<file path="src/rtl/exhaustive_vector_sweeper.sv">
// Exhaustive stimulus sweeper: binary/Gray vector walk, hold, capture, MISR.
// Optional golden-response comparison is enabled with `define SWEEP_COMPARE_EN.
module exhaustive_vector_sweeper #(
    parameter int N_WIDTH = 5,
    parameter int OUT_WIDTH = 1,
    parameter int HOLD_CYCLES = 1,
    parameter int SIG_WIDTH = 16,
    parameter logic [SIG_WIDTH-1:0] SIG_POLY = 16'h1021
) (
    input  logic                 CK,
    input  logic                 reset,
    input  logic                 start,
    input  logic                 mode_gray,
    input  logic                 pause,
    output logic [N_WIDTH-1:0]   vec_out,
    input  logic [OUT_WIDTH-1:0] resp_in,
`ifdef SWEEP_COMPARE_EN
    input  logic [OUT_WIDTH-1:0] exp_in,
    output logic [N_WIDTH:0]     mismatch_count,
    output logic [N_WIDTH-1:0]   first_fail_vec,
    output logic                 fail_seen,
`endif
    output logic                 sample_valid,
    output logic [N_WIDTH-1:0]   sample_vec,
    output logic [OUT_WIDTH-1:0] sample_resp,
    output logic                 busy,
    output logic                 done,
    output logic [SIG_WIDTH-1:0] signature,
    output logic [N_WIDTH:0]     vec_count
);

    localparam logic [1:0] IDLE  = 2'd0;
    localparam logic [1:0] APPLY = 2'd1;
    localparam logic [1:0] DONE  = 2'd2;

    localparam int HW = (HOLD_CYCLES > 1) ? $clog2(HOLD_CYCLES) : 1;
    localparam logic [HW-1:0] HOLD_LAST = HW'(HOLD_CYCLES - 1);
    localparam logic [N_WIDTH-1:0] IDX_LAST = '1;

    logic [1:0]           state;
    logic [N_WIDTH-1:0]   idx;
    logic [N_WIDTH-1:0]   idx_next;
    logic [HW-1:0]        hold_cnt;
    logic                 gray;
    logic                 accept;
    logic                 capture;
    logic                 last;
    logic [SIG_WIDTH-1:0] resp_ext;
    logic [SIG_WIDTH-1:0] sig_next;

    function automatic logic [N_WIDTH-1:0] map_vec(
        input logic [N_WIDTH-1:0] i,
        input logic               g
    );
        return g ? (i ^ (i >> 1)) : i;
    endfunction

    assign accept   = start && (state != APPLY);
    assign capture  = (state == APPLY) && !pause && (hold_cnt == HOLD_LAST);
    assign last     = (idx == IDX_LAST);
    assign idx_next = idx + 1'b1;
    assign busy     = (state == APPLY);
    assign done     = (state == DONE);

    always_comb begin
        resp_ext = '0;
        resp_ext[OUT_WIDTH-1:0] = resp_in;
        sig_next = {signature[SIG_WIDTH-2:0], 1'b0}
                 ^ (signature[SIG_WIDTH-1] ? SIG_POLY : '0)
                 ^ resp_ext;
    end

    always_ff @(posedge CK) begin
        if (reset) begin
            state        <= IDLE;
            idx          <= '0;
            hold_cnt     <= '0;
            gray         <= 1'b0;
            vec_out      <= '0;
            sample_valid <= 1'b0;
            sample_vec   <= '0;
            sample_resp  <= '0;
            signature    <= '0;
            vec_count    <= '0;
        end else begin
            sample_valid <= 1'b0;
            if (accept) begin
                state     <= APPLY;
                idx       <= '0;
                hold_cnt  <= '0;
                gray      <= mode_gray;
                vec_out   <= '0;
                signature <= '0;
                vec_count <= '0;
            end else if (state == APPLY && !pause) begin
                if (capture) begin
                    hold_cnt     <= '0;
                    sample_valid <= 1'b1;
                    sample_vec   <= vec_out;
                    sample_resp  <= resp_in;
                    signature    <= sig_next;
                    vec_count    <= vec_count + 1'b1;
                    // The final vector stays on vec_out after the sweep ends.
                    if (last) begin
                        state <= DONE;
                    end else begin
                        idx     <= idx_next;
                        vec_out <= map_vec(idx_next, gray);
                    end
                end else begin
                    hold_cnt <= hold_cnt + 1'b1;
                end
            end
        end
    end

`ifdef SWEEP_COMPARE_EN
    always_ff @(posedge CK) begin
        if (reset || accept) begin
            mismatch_count <= '0;
            first_fail_vec <= '0;
            fail_seen      <= 1'b0;
        end else if (capture && (resp_in != exp_in)) begin
            mismatch_count <= mismatch_count + 1'b1;
            if (!fail_seen) begin
                first_fail_vec <= vec_out;
                fail_seen      <= 1'b1;
            end
        end
    end
`endif

endmodule
</file>
<file path="config.mk">
export PLATFORM = asap7
export DESIGN_NAME = exhaustive_vector_sweeper
export DESIGN_NICKNAME = d
export VERILOG_FILES = /design/src/rtl/exhaustive_vector_sweeper.sv
export SDC_FILE = /design/constraint.sdc
export NUM_CORES = 1
export LEC_CHECK = 0
export BUFFER_PORTS_ARGS = -buffer_cell BUFx2_ASAP7_75t_R
export CORE_UTILIZATION = 39
export CORNER = BC
export DETAILED_ROUTE_END_ITERATION = 7
export GPL_TIMING_DRIVEN = 0
export PLACE_DENSITY = 0.58
export SLEW_MARGIN = 20
export SYNTH_ARGS = -nofsm -noshare
export SYNTH_HDL_FRONTEND = slang
export SYNTH_SLANG_ARGS = --single-unit
</file>
<file path="constraint.sdc">
# times in ps, capacitances in fF
create_clock -name CK -period 430 [get_ports CK]
set_clock_uncertainty 20 [all_clocks]
set_input_delay 21.5 -clock CK [delete_from_list [all_inputs] [get_ports CK]]
set_output_delay 21.5 -clock CK [all_outputs]
set_load 1 [all_outputs]
</file>
======== Word-level counts from Yosys, hierarchy flattened ========
Index checks and enable logic that the tools add are counted.
cells by class
  multiply operators ...................... 0
  divide/modulo/power cells ............... 0
  add/sub/neg operators ................... 3
  shift-type cells ........................ 0
  muxes and demuxes ....................... 8
  bitwise logic cells ..................... 7
  reduce and logical (&&, ||, !) cells .... 14
  eq/ne operators ......................... 4
  magnitude comparators ................... 0
operator list
  cell                                                                    count
  16-bit by 1-bit bitwise XOR with 16-bit output                          1
  16-bit by 13-bit bitwise XOR with 16-bit output                         1
  13-bit 2-to-1 mux                                                       1
  3-bit AND reduction                                                     4
  6-bit by 1-bit adder with 6-bit output (second input constant)          1
  1-bit 2-to-1 mux                                                        6
  2-bit nonzero test                                                      3
  5-bit by 1-bit adder with 5-bit output (second input constant)          1
  5-bit equality test (second input constant)                             1
  5-bit 2-to-1 mux                                                        1
  5-bit by 4-bit bitwise XOR with 5-bit output                            1
  1-bit inverter                                                          4
  1-bit logical AND                                                       3
  3-bit OR reduction                                                      1
  2-bit by 1-bit equality test with 1-bit output (second input constant)  1
  2-bit equality test (second input constant)                             1
  2-bit by 1-bit != test with 1-bit output (second input constant)        1
  2-bit AND reduction                                                     1
  2-bit OR reduction                                                      1
  1-bit adder (second input constant)                                     1
  1-bit logical NOT                                                       1
word-level totals
  memory bits (writable) .................. 0
  bits in registers ....................... 43
  word-level logic and storage cells ...... 47
  memories ................................ 0
  input port bits ......................... 6
  latch bits .............................. 0
  ROM bits ................................ 0

======== Depth between registers and ports, before layout ========
Gate-level depths: netlist (run 1).
  depth in word-level cells ............... 6
  gate-level depth with buffers ........... 6
  gate-level depth less buffers ........... 5

======== Worst setup path after synthesis (run 1) ========
OpenSTA, ideal clock, no wires.
  kind .................................... register to register
  start point ............................. reg idx[0]
  end point ............................... reg vec_out[3]
  clock period less this slack ............ 196.3 ps
  stages on the path, launching flop included .. 7
  setup slack ............................. 233.7 ps
  required time ........................... 394.9 ps
  library setup time ...................... 15.1 ps
  arrival time ............................ 161.2 ps
  cell sequence ........................... DFFHQNx1 -> BUFx6f -> OR3x2 -> OR3x2 -> NAND2x1 -> AND2x2 -> OA21x2
between the ends
  cells in the longest elaborated chain, start to end .. 3
  elaborated cells on any way between the ends .. 6
  classes of those cells .................. add/sub: 1; eq/ne: 1; mux: 1; bitwise: 2; reduce/logical: 1
ends and longest elaborated chain
  element                                                                                line    RTL
  start: declaration                                                                     41      logic [N_WIDTH-1:0] idx;
  start signal: assignment                                                               107     idx <= idx_next;
  5-bit by 1-bit adder with 5-bit output / 5-bit equality test (equally long branches)   61, 60
  5-bit by 4-bit bitwise XOR with 5-bit output / 1-bit inverter (equally long branches)  -
  5-bit 2-to-1 mux / 3-bit AND reduction (equally long branches)                         -
  end signal: assignment                                                                 108     vec_out <= map_vec(idx_next, gray);
  end: declaration                                                                       15      output logic [N_WIDTH-1:0] vec_out,
Several ways; a longest one is shown, not always the timed one.
A chain may end at the register's enable or synchronous reset.

======== Worst setup path after layout (run 1) ========
Same ends and word-level chain as after synthesis.

==> run_summary.xml, run 1 <==
<?xml version="1.0" encoding="UTF-8"?>
<metrics>
  <group name="grt">
    <metric name="grt_overflow_total" unit="">0</metric>
    <metric name="first_pass_grt_wire_length" unit="um">833</metric>
    <metric name="first_global_vias" unit="">1944</metric>
    <metric name="grt_usage" unit="">0.0571</metric>
    <metric name="grt_start_max_net_pins" unit="">14</metric>
  </group>
  <group name="timing">
    <metric name="layout_min_cycle_time" unit="ps">209</metric>
    <metric name="tightestPinTransition" unit="ps">43.8</metric>
    <metric name="layout_worst_path_cycle_share" unit="">0.487</metric>
    <metric name="setup_total_neg_slack" unit="ps">0</metric>
    <metric name="timing.max_slew.rel_slack" unit="">0.863</metric>
    <metric name="final_hold_fails" unit="">0</metric>
    <metric name="grt_setup_unrepaired" unit="">false</metric>
    <metric name="highest_clock_rate" unit="MHz">4770</metric>
    <metric name="finalSetupViolations" unit="">0</metric>
    <metric name="crit_path_setup_slack_layout" unit="ps">221</metric>
    <metric name="fin_worst_hold_slack" unit="ps">3.38</metric>
    <metric name="final_max_slew_viol_count" unit="">0</metric>
  </group>
  <group name="power_and_ir_drop">
    <metric name="total_power" unit="mW">0.318</metric>
    <metric name="p_leak" unit="nW">23.8</metric>
    <metric name="power_per_cell_area" unit="mW/mm^2">8960</metric>
    <metric name="power.ir.vdd_worst" unit="mV">1.96</metric>
  </group>
  <group name="cells_and_area">
    <metric name="area_growth" unit="%">23.5</metric>
    <metric name="final.fill_count" unit="">412</metric>
    <metric name="postLayoutCoreUtil" unit="">0.497</metric>
    <metric name="drive_gt1_frac" unit="">0.505</metric>
    <metric name="num-nets-final" unit="">294</metric>
    <metric name="fin_area" unit="um^2">35.5</metric>
    <metric name="insertedDiodeCount" unit="">0</metric>
    <metric name="fin_cells" unit="">351</metric>
  </group>
  <group name="detailed_routing">
    <metric name="route.m4.wl" unit="um">34</metric>
    <metric name="top_layer" unit="">M5</metric>
    <metric name="detail_route.drc_violations" unit="">0</metric>
    <metric name="vias" unit="">1966</metric>
    <metric name="detail_route.wirelength" unit="um">504</metric>
    <metric name="detailedRoute.firstIterationViolations" unit="">28</metric>
    <metric name="postRouteAntennaNets" unit="">0</metric>
    <metric name="viasPerCell" unit="">5.60</metric>
    <metric name="drt_first_pass_iters" unit="">3</metric>
    <metric name="route.m3.wl" unit="um">218</metric>
    <metric name="drt-wirelength-per-cell" unit="um">1.44</metric>
    <metric name="routedLengthm2" unit="um">232</metric>
  </group>
  <group name="logic_synthesis">
    <metric name="synthSimpleGateAreaFrac" unit="">0.191</metric>
    <metric name="yosys_warnings" unit="">1</metric>
    <metric name="synth_most_common_cell" unit="">INVx1_ASAP7_75t_R</metric>
    <metric name="netlist-cell-type-count" unit="">27</metric>
    <metric name="syn-instance-count" unit="">229</metric>
    <metric name="synth_async_sr_flop_share" unit="">0</metric>
    <metric name="synth_fp_nets" unit="">235</metric>
    <metric name="synth_comb_area_leader" unit="">compound AO/OA/AOI/OAI gates</metric>
    <metric name="yosys.area_share.xor_xnor" unit="">0.0513</metric>
    <metric name="synth_area_per_cell" unit="um^2">0.125</metric>
    <metric name="ranking_of_synthesized_cells_by_instance_count" unit="">INVx1_ASAP7_75t_R (44), DFFHQNx1_ASAP7_75t_R (42), OA211x2_ASAP7_75t_R (30)</metric>
    <metric name="synth_area" unit="um^2">28.7</metric>
    <metric name="synth_fa_ha_area_frac" unit="">0</metric>
    <metric name="synth_flop_cell" unit="">DFFHQNx1_ASAP7_75t_R</metric>
    <metric name="synth.yosys.seq_area_share" unit="">0.426</metric>
    <metric name="synth_top_area_cell" unit="">DFFHQNx1_ASAP7_75t_R</metric>
    <metric name="synth_seq_cells" unit="">42</metric>
    <metric name="synth_compound_area_frac" unit="">0.193</metric>
    <metric name="synth_area_leaders" unit="">DFFHQNx1_ASAP7_75t_R (43%), OA211x2_ASAP7_75t_R (12%), NAND2x1_ASAP7_75t_R (7.9%)</metric>
    <metric name="synth.top_cell.area_share" unit="">0.426</metric>
  </group>
  <group name="setup_path">
    <metric name="crit_path_start_kind" unit="">flop</metric>
    <metric name="path_cells" unit="">BUFx6f &gt; OR3x2 &gt; OR3x2 &gt; NAND2x1 &gt; AND2x2 &gt; OA21x2</metric>
    <metric name="timing.critical_path.to_type" unit="">flop</metric>
    <metric name="path_common_cell" unit="">OR3x2_ASAP7_75t_R</metric>
    <metric name="cp_data_arrival_time" unit="ps">222</metric>
    <metric name="cp.required" unit="ps">443</metric>
    <metric name="crit_path_max_incr_delay" unit="ps">43</metric>
    <metric name="crit_slowest_cell" unit="">DFFHQNx1_ASAP7_75t_R</metric>
    <metric name="cp_max_fo" unit="">9</metric>
    <metric name="setup.worst_path.class" unit="">flop to flop</metric>
  </group>
  <group name="floorplanning">
    <metric name="die_outline_area" unit="um^2">112</metric>
    <metric name="initial_utilization" unit="">0.402</metric>
    <metric name="placement_rows" unit="">31</metric>
    <metric name="floorplan.io_pins" unit="">42</metric>
    <metric name="placeableCoreArea" unit="um^2">71.4</metric>
    <metric name="die-height" unit="um">10.6</metric>
    <metric name="die_x" unit="um">10.6</metric>
  </group>
  <group name="cts">
    <metric name="cts_setup_buffers" unit="">0</metric>
    <metric name="clk-insertion-delay-late" unit="ps">41</metric>
    <metric name="cts_resized" unit="">0</metric>
    <metric name="clock_pin_slew_of_the_registers_on_the_worst_case_setup_and_hold_paths" unit="ps">32</metric>
    <metric name="tritoncts_buffers" unit="">5</metric>
    <metric name="cts_root_buffer" unit="">BUFx2_ASAP7_75t_R</metric>
    <metric name="ctsHtreeMaxLevel" unit="">2</metric>
    <metric name="tritoncts" unit="">built</metric>
    <metric name="ctsLongestPathBuffers" unit="">2</metric>
    <metric name="cts_sinks" unit="">42</metric>
    <metric name="post_cts_hold_buffer_count" unit="">11</metric>
  </group>
  <group name="place">
    <metric name="port_buffer_count" unit="">41</metric>
    <metric name="routabilityCongestion" unit="">0.504</metric>
    <metric name="post-dp-hpwl" unit="um">360</metric>
    <metric name="placed_area" unit="um^2">33.5</metric>
    <metric name="place_ws" unit="ps">224</metric>
    <metric name="dp.cells" unit="">332</metric>
  </group>
  <group name="hold_path">
    <metric name="hp-class" unit="">input pin to flop</metric>
  </group>
  <group name="status">
    <metric name="status" unit="">finished, final reports clean</metric>
  </group>
  <group name="job">
    <metric name="drv.max_cap_violation_count" unit="">0</metric>
  </group>
</metrics>
[worst paths after layout]
path,startpoint,cells after the start,slack [ps],end
setup / recovery,idx[0]$_SDFFE_PP0P_,6,221,vec_out[3]$_SDFFE_PP0P_
hold / removal,reset,5,3,state[0]$_SDFFE_PP0P_
setup reg to reg,idx[0]$_SDFFE_PP0P_,6,221,vec_out[3]$_SDFFE_PP0P_
hold reg to reg,vec_out[4]$_SDFFE_PP0P_,1,26,vec_out[4]$_SDFFE_PP0P_
[power breakdown]
group | internal, mW | switching (mW) | total, mW
registers | 0.154 | 0.00329 | 0.157
logic | 0.0215 | 0.0200 | 0.0415
clock network | 0.0680 | 0.0516 | 0.120
total | 0.243 | 0.0749 | 0.318
[state kept, by name, summed over array words and instances (netlist names)]
register,count
gray,1
hold_cnt,1
idx,4
sample_resp,1
sample_valid,1
sample_vec,5
signature,16
state,2
vec_count,6
vec_out,5
[critical path: cells and delay by family, from the launching register on]
family          cells  cell delay, ps
compound gates      1              14
buf+inv             1              18
flops               1              43
simple gates        4             104
[routing by layer]
metal,track usage,vias up
M1,-,833
M2,0.128,1038
M3,0.106,72
M4,0.0259,23
M5,0.0198,0
M6,0,0
M7,0,-
[cells in the final DEF (no fill, tap or decap)]
cell type and n:
NOR2x1_ASAP7_75t_R 3, BUFx12_ASAP7_75t_R 1, NAND2x1_ASAP7_75t_R 26, OR5x1_ASAP7_75t_R 1
AOI211x1_ASAP7_75t_R 1, BUFx4f_ASAP7_75t_R 1, BUFx6f_ASAP7_75t_R 2, AND4x2_ASAP7_75t_R 1
OAI21x1_ASAP7_75t_R 4, BUFx2_ASAP7_75t_R 80, OA21x2_ASAP7_75t_R 6, AND2x4_ASAP7_75t_R 2
DFFHQNx1_ASAP7_75t_R 42, OR3x2_ASAP7_75t_R 2, OR4x1_ASAP7_75t_R 2, OR3x1_ASAP7_75t_R 4
NOR3x1_ASAP7_75t_R 1, BUFx24_ASAP7_75t_R 1, AOI21x1_ASAP7_75t_R 3, OR2x2_ASAP7_75t_R 5
AND3x2_ASAP7_75t_R 1, OA211x2_ASAP7_75t_R 30, XNOR2x2_ASAP7_75t_R 6, INVx1_ASAP7_75t_R 44
AO21x1_ASAP7_75t_R 5, BUFx3_ASAP7_75t_R 1, AND2x2_ASAP7_75t_R 6, AND3x1_ASAP7_75t_R 5
XNOR2x1_ASAP7_75t_R 2, XOR2x2_ASAP7_75t_R 1
[cells by family after synthesis]
family | after synthesis
AO/OA/AOI/OAI | 49
XOR/XNOR | 9
buffers and inverters | 70
flip-flops | 42
AND/OR/NAND/NOR | 59
[area by class of cell]
class	count	area, um^2	area share
flip-flops and latches	42	12.2	0.345
inverters	44	1.92	0.0543
well taps	62	1.81	0.0510
repair buffers	52	3.79	0.107
multi-input cells	117	12.5	0.352
clock buffers	8	1.15	0.0325
plain buffers	26	2.06	0.0580
Power figures use the tool's default switching activity.
==> inputs of run 2 (changes only) <==
==> constraint.sdc (replaced) <==
# times in ps, capacitances in fF
create_clock -name CK -period 210 [get_ports CK]
set_clock_uncertainty 20 [all_clocks]
set_input_delay 10.5 -clock CK [delete_from_list [all_inputs] [get_ports CK]]
set_output_delay 10.5 -clock CK [all_outputs]
set_load 1 [all_outputs]
==> run_summary.xml, run 2 (synthesis gave the netlist of run 1 again) <==
<?xml version="1.0" encoding="UTF-8"?>
<metrics>
  <group name="place">
    <metric name="routabilityCongestion" unit="">0.504</metric>
    <metric name="post-dp-hpwl" unit="um">360</metric>
    <metric name="place_ws" unit="ps">3.63</metric>
    <metric name="port_buffer_count" unit="">41</metric>
  </group>
  <group name="timing">
    <metric name="final_max_slew_viol_count" unit="">0</metric>
    <metric name="finalSetupViolations" unit="">0</metric>
    <metric name="layout_min_cycle_time" unit="ps">207</metric>
    <metric name="crit_path_setup_slack_layout" unit="ps">2.79</metric>
    <metric name="tightestPinTransition" unit="ps">43.5</metric>
    <metric name="highest_clock_rate" unit="MHz">4830</metric>
    <metric name="grt_setup_unrepaired" unit="">true</metric>
    <metric name="layout_worst_path_cycle_share" unit="">0.987</metric>
    <metric name="timing.max_slew.rel_slack" unit="">0.864</metric>
    <metric name="final_hold_fails" unit="">0</metric>
  </group>
  <group name="floorplanning">
    <metric name="placement_rows" unit="">31</metric>
    <metric name="die_outline_area" unit="um^2">112</metric>
    <metric name="die_x" unit="um">10.6</metric>
    <metric name="initial_utilization" unit="">0.402</metric>
    <metric name="die-height" unit="um">10.6</metric>
    <metric name="floorplan.io_pins" unit="">42</metric>
    <metric name="placeableCoreArea" unit="um^2">71.4</metric>
  </group>
  <group name="grt">
    <metric name="grt.m4_usage" unit="">0.0256</metric>
    <metric name="grt_util_m3" unit="">0.106</metric>
    <metric name="grt_overflow_total" unit="">0</metric>
    <metric name="grt_start_max_net_pins" unit="">14</metric>
    <metric name="use_m2" unit="">0.130</metric>
    <metric name="first_pass_grt_wire_length" unit="um">842</metric>
    <metric name="first_global_vias" unit="">1976</metric>
    <metric name="grt_most_used_layer" unit="">M2</metric>
    <metric name="grt_usage" unit="">0.0576</metric>
  </group>
  <group name="setup_path">
    <metric name="setup.worst_path.class" unit="">flop to flop</metric>
    <metric name="cp.required" unit="ps">223</metric>
    <metric name="timing.critical_path.to_type" unit="">flop</metric>
    <metric name="worst_r2r_startpoint" unit="">idx[0]$_SDFFE_PP0P_</metric>
    <metric name="cp_max_fo" unit="">9</metric>
    <metric name="cp_data_arrival_time" unit="ps">220</metric>
    <metric name="cp_launch_point" unit="">idx[0]$_SDFFE_PP0P_</metric>
    <metric name="crit_path_start_kind" unit="">flop</metric>
  </group>
  <group name="cts">
    <metric name="ctsHtreeMaxLevel" unit="">2</metric>
    <metric name="clk-insertion-delay-late" unit="ps">41</metric>
    <metric name="ctsLongestPathBuffers" unit="">2</metric>
    <metric name="cts_root_buffer" unit="">BUFx2_ASAP7_75t_R</metric>
    <metric name="cts_sinks" unit="">42</metric>
    <metric name="tritoncts" unit="">built</metric>
    <metric name="clock_pin_slew_of_the_registers_on_the_worst_case_setup_and_hold_paths" unit="ps">31</metric>
    <metric name="tritoncts_buffers" unit="">5</metric>
  </group>
  <group name="cells_and_area">
    <metric name="postLayoutCoreUtil" unit="">0.503</metric>
    <metric name="area_growth" unit="%">25.0</metric>
    <metric name="num-nets-final" unit="">299</metric>
    <metric name="drive_gt1_frac" unit="">0.517</metric>
    <metric name="final_common_cell" unit="">BUFx2_ASAP7_75t_R</metric>
    <metric name="leading_registers_by_flop_count" unit="">signature x16, vec_count x6</metric>
    <metric name="layout_common_cells" unit="">BUFx2_ASAP7_75t_R (84), INVx1_ASAP7_75t_R (44), DFFHQNx1_ASAP7_75t_R (42), OA211x2_ASAP7_75t_R (30), NAND2x1_ASAP7_75t_R (25)</metric>
    <metric name="insertedDiodeCount" unit="">0</metric>
    <metric name="registers.top_by_ff_count" unit="">signature</metric>
    <metric name="largest_register_ff_count" unit="">16</metric>
  </group>
  <group name="status">
    <metric name="status" unit="">finished, final reports clean</metric>
  </group>
  <group name="detailed_routing">
    <metric name="drt-wirelength-per-cell" unit="um">1.42</metric>
    <metric name="detailedRoute.firstIterationViolations" unit="">32</metric>
    <metric name="viasPerCell" unit="">5.56</metric>
    <metric name="drt_first_pass_iters" unit="">3</metric>
    <metric name="detail_route.drc_violations" unit="">0</metric>
    <metric name="vias" unit="">1980</metric>
    <metric name="detail_route.wirelength" unit="um">506</metric>
    <metric name="postRouteAntennaNets" unit="">0</metric>
  </group>
  <group name="power_and_ir_drop">
    <metric name="p_leak" unit="nW">24.2</metric>
    <metric name="power.ir.vdd_worst" unit="mV">3.89</metric>
    <metric name="power_per_cell_area" unit="mW/mm^2">18200</metric>
  </group>
  <group name="job">
    <metric name="drv.max_cap_violation_count" unit="">0</metric>
  </group>
  <group name="hold_path">
    <metric name="min-delay-start" unit="">reset</metric>
    <metric name="hp-class" unit="">input pin to flop</metric>
  </group>
</metrics>
-- run 2: cell types whose count changed in the layout (fill, tap and decap cells not counted) --
| cell | change |
|---|---|
| BUFx2_ASAP7_75t_R | +4 |
| NAND2x2_ASAP7_75t_R | +1 |
| BUFx3_ASAP7_75t_R | +1 |
| NAND2x1_ASAP7_75t_R | -1 |
-- run 2: critical path, cell delays in order, from the launching register on --
cell and delay (ps):
DFFHQNx1_ASAP7_75t_R 42, BUFx6f_ASAP7_75t_R 18, OR3x2_ASAP7_75t_R 32, OR3x2_ASAP7_75t_R 36
AND3x2_ASAP7_75t_R 22, XNOR2x1_ASAP7_75t_R 10, AND2x4_ASAP7_75t_R 16
-- run 2: metal layers --
metal	vias to the layer above	routed length [um]
M1	843	-
M2	1045	232
M3	69	220
M4	23	33
M5	0	18
M6	0	0
M7	-	0
-- run 2: cell type report --
type	instances	area (um^2)
tap	62	1.81
timing repair buffer	57	4.17
multi-input combinational	117	12.6
fill	414	35.5
inverter	44	1.92
sequential	42	12.2
clock buffer	8	1.15
buffer	26	2.06
-- run 2: metrics by stage --
| step | TNS [ps] | area [um^2] | instances | power [mW] | hold WS (ps) |
|---|---|---|---|---|---|
| 2_1_floorplan | 0 | 28.7 | 229 | 0.393 | -13.2 |
| 5_1_grt | -0.948 | 35.9 | 356 | 0.671 | 2.13 |
| 3_3_place_gp | 0 | 33.5 | 332 | 0.414 | 3.57 |
| 4_1_cts | 0 | 35.8 | 355 | 0.658 | 1.76 |
| 6_report | 0 | 35.9 | 356 | 0.653 | 3.13 |
| 3_5_place_dp | 0 | 33.5 | 332 | 0.414 | 3.35 |
-- run 2: final timing paths --
path / to / slack, ps / depth (start not counted)
min: state[0]$_SDFFE_PP0P_ / 3 / 6
min reg2reg: vec_out[4]$_SDFFE_PP0P_ / 26 / 1
max reg2reg: idx[2]$_SDFFE_PP0P_ / 3 / 6
max: idx[2]$_SDFFE_PP0P_ / 3 / 6
-- run 2: what timing repair did --
action | 4_1_cts | 5_1_grt
endpoints found under the setup margin | 0 | 2
setup buffers | 0 | 1
resized for setup | 0 | 1
hold buffers | 15 | 0
hold endpoints to repair | 19 | 0
-- run 2: power by group --
| part | switching, mW | internal, mW | leakage, nW |
|---|---|---|---|
| registers | 0.00647 | 0.314 | 6.89 |
| clock network | 0.106 | 0.139 | 0.989 |
| logic | 0.0418 | 0.0458 | 16.3 |
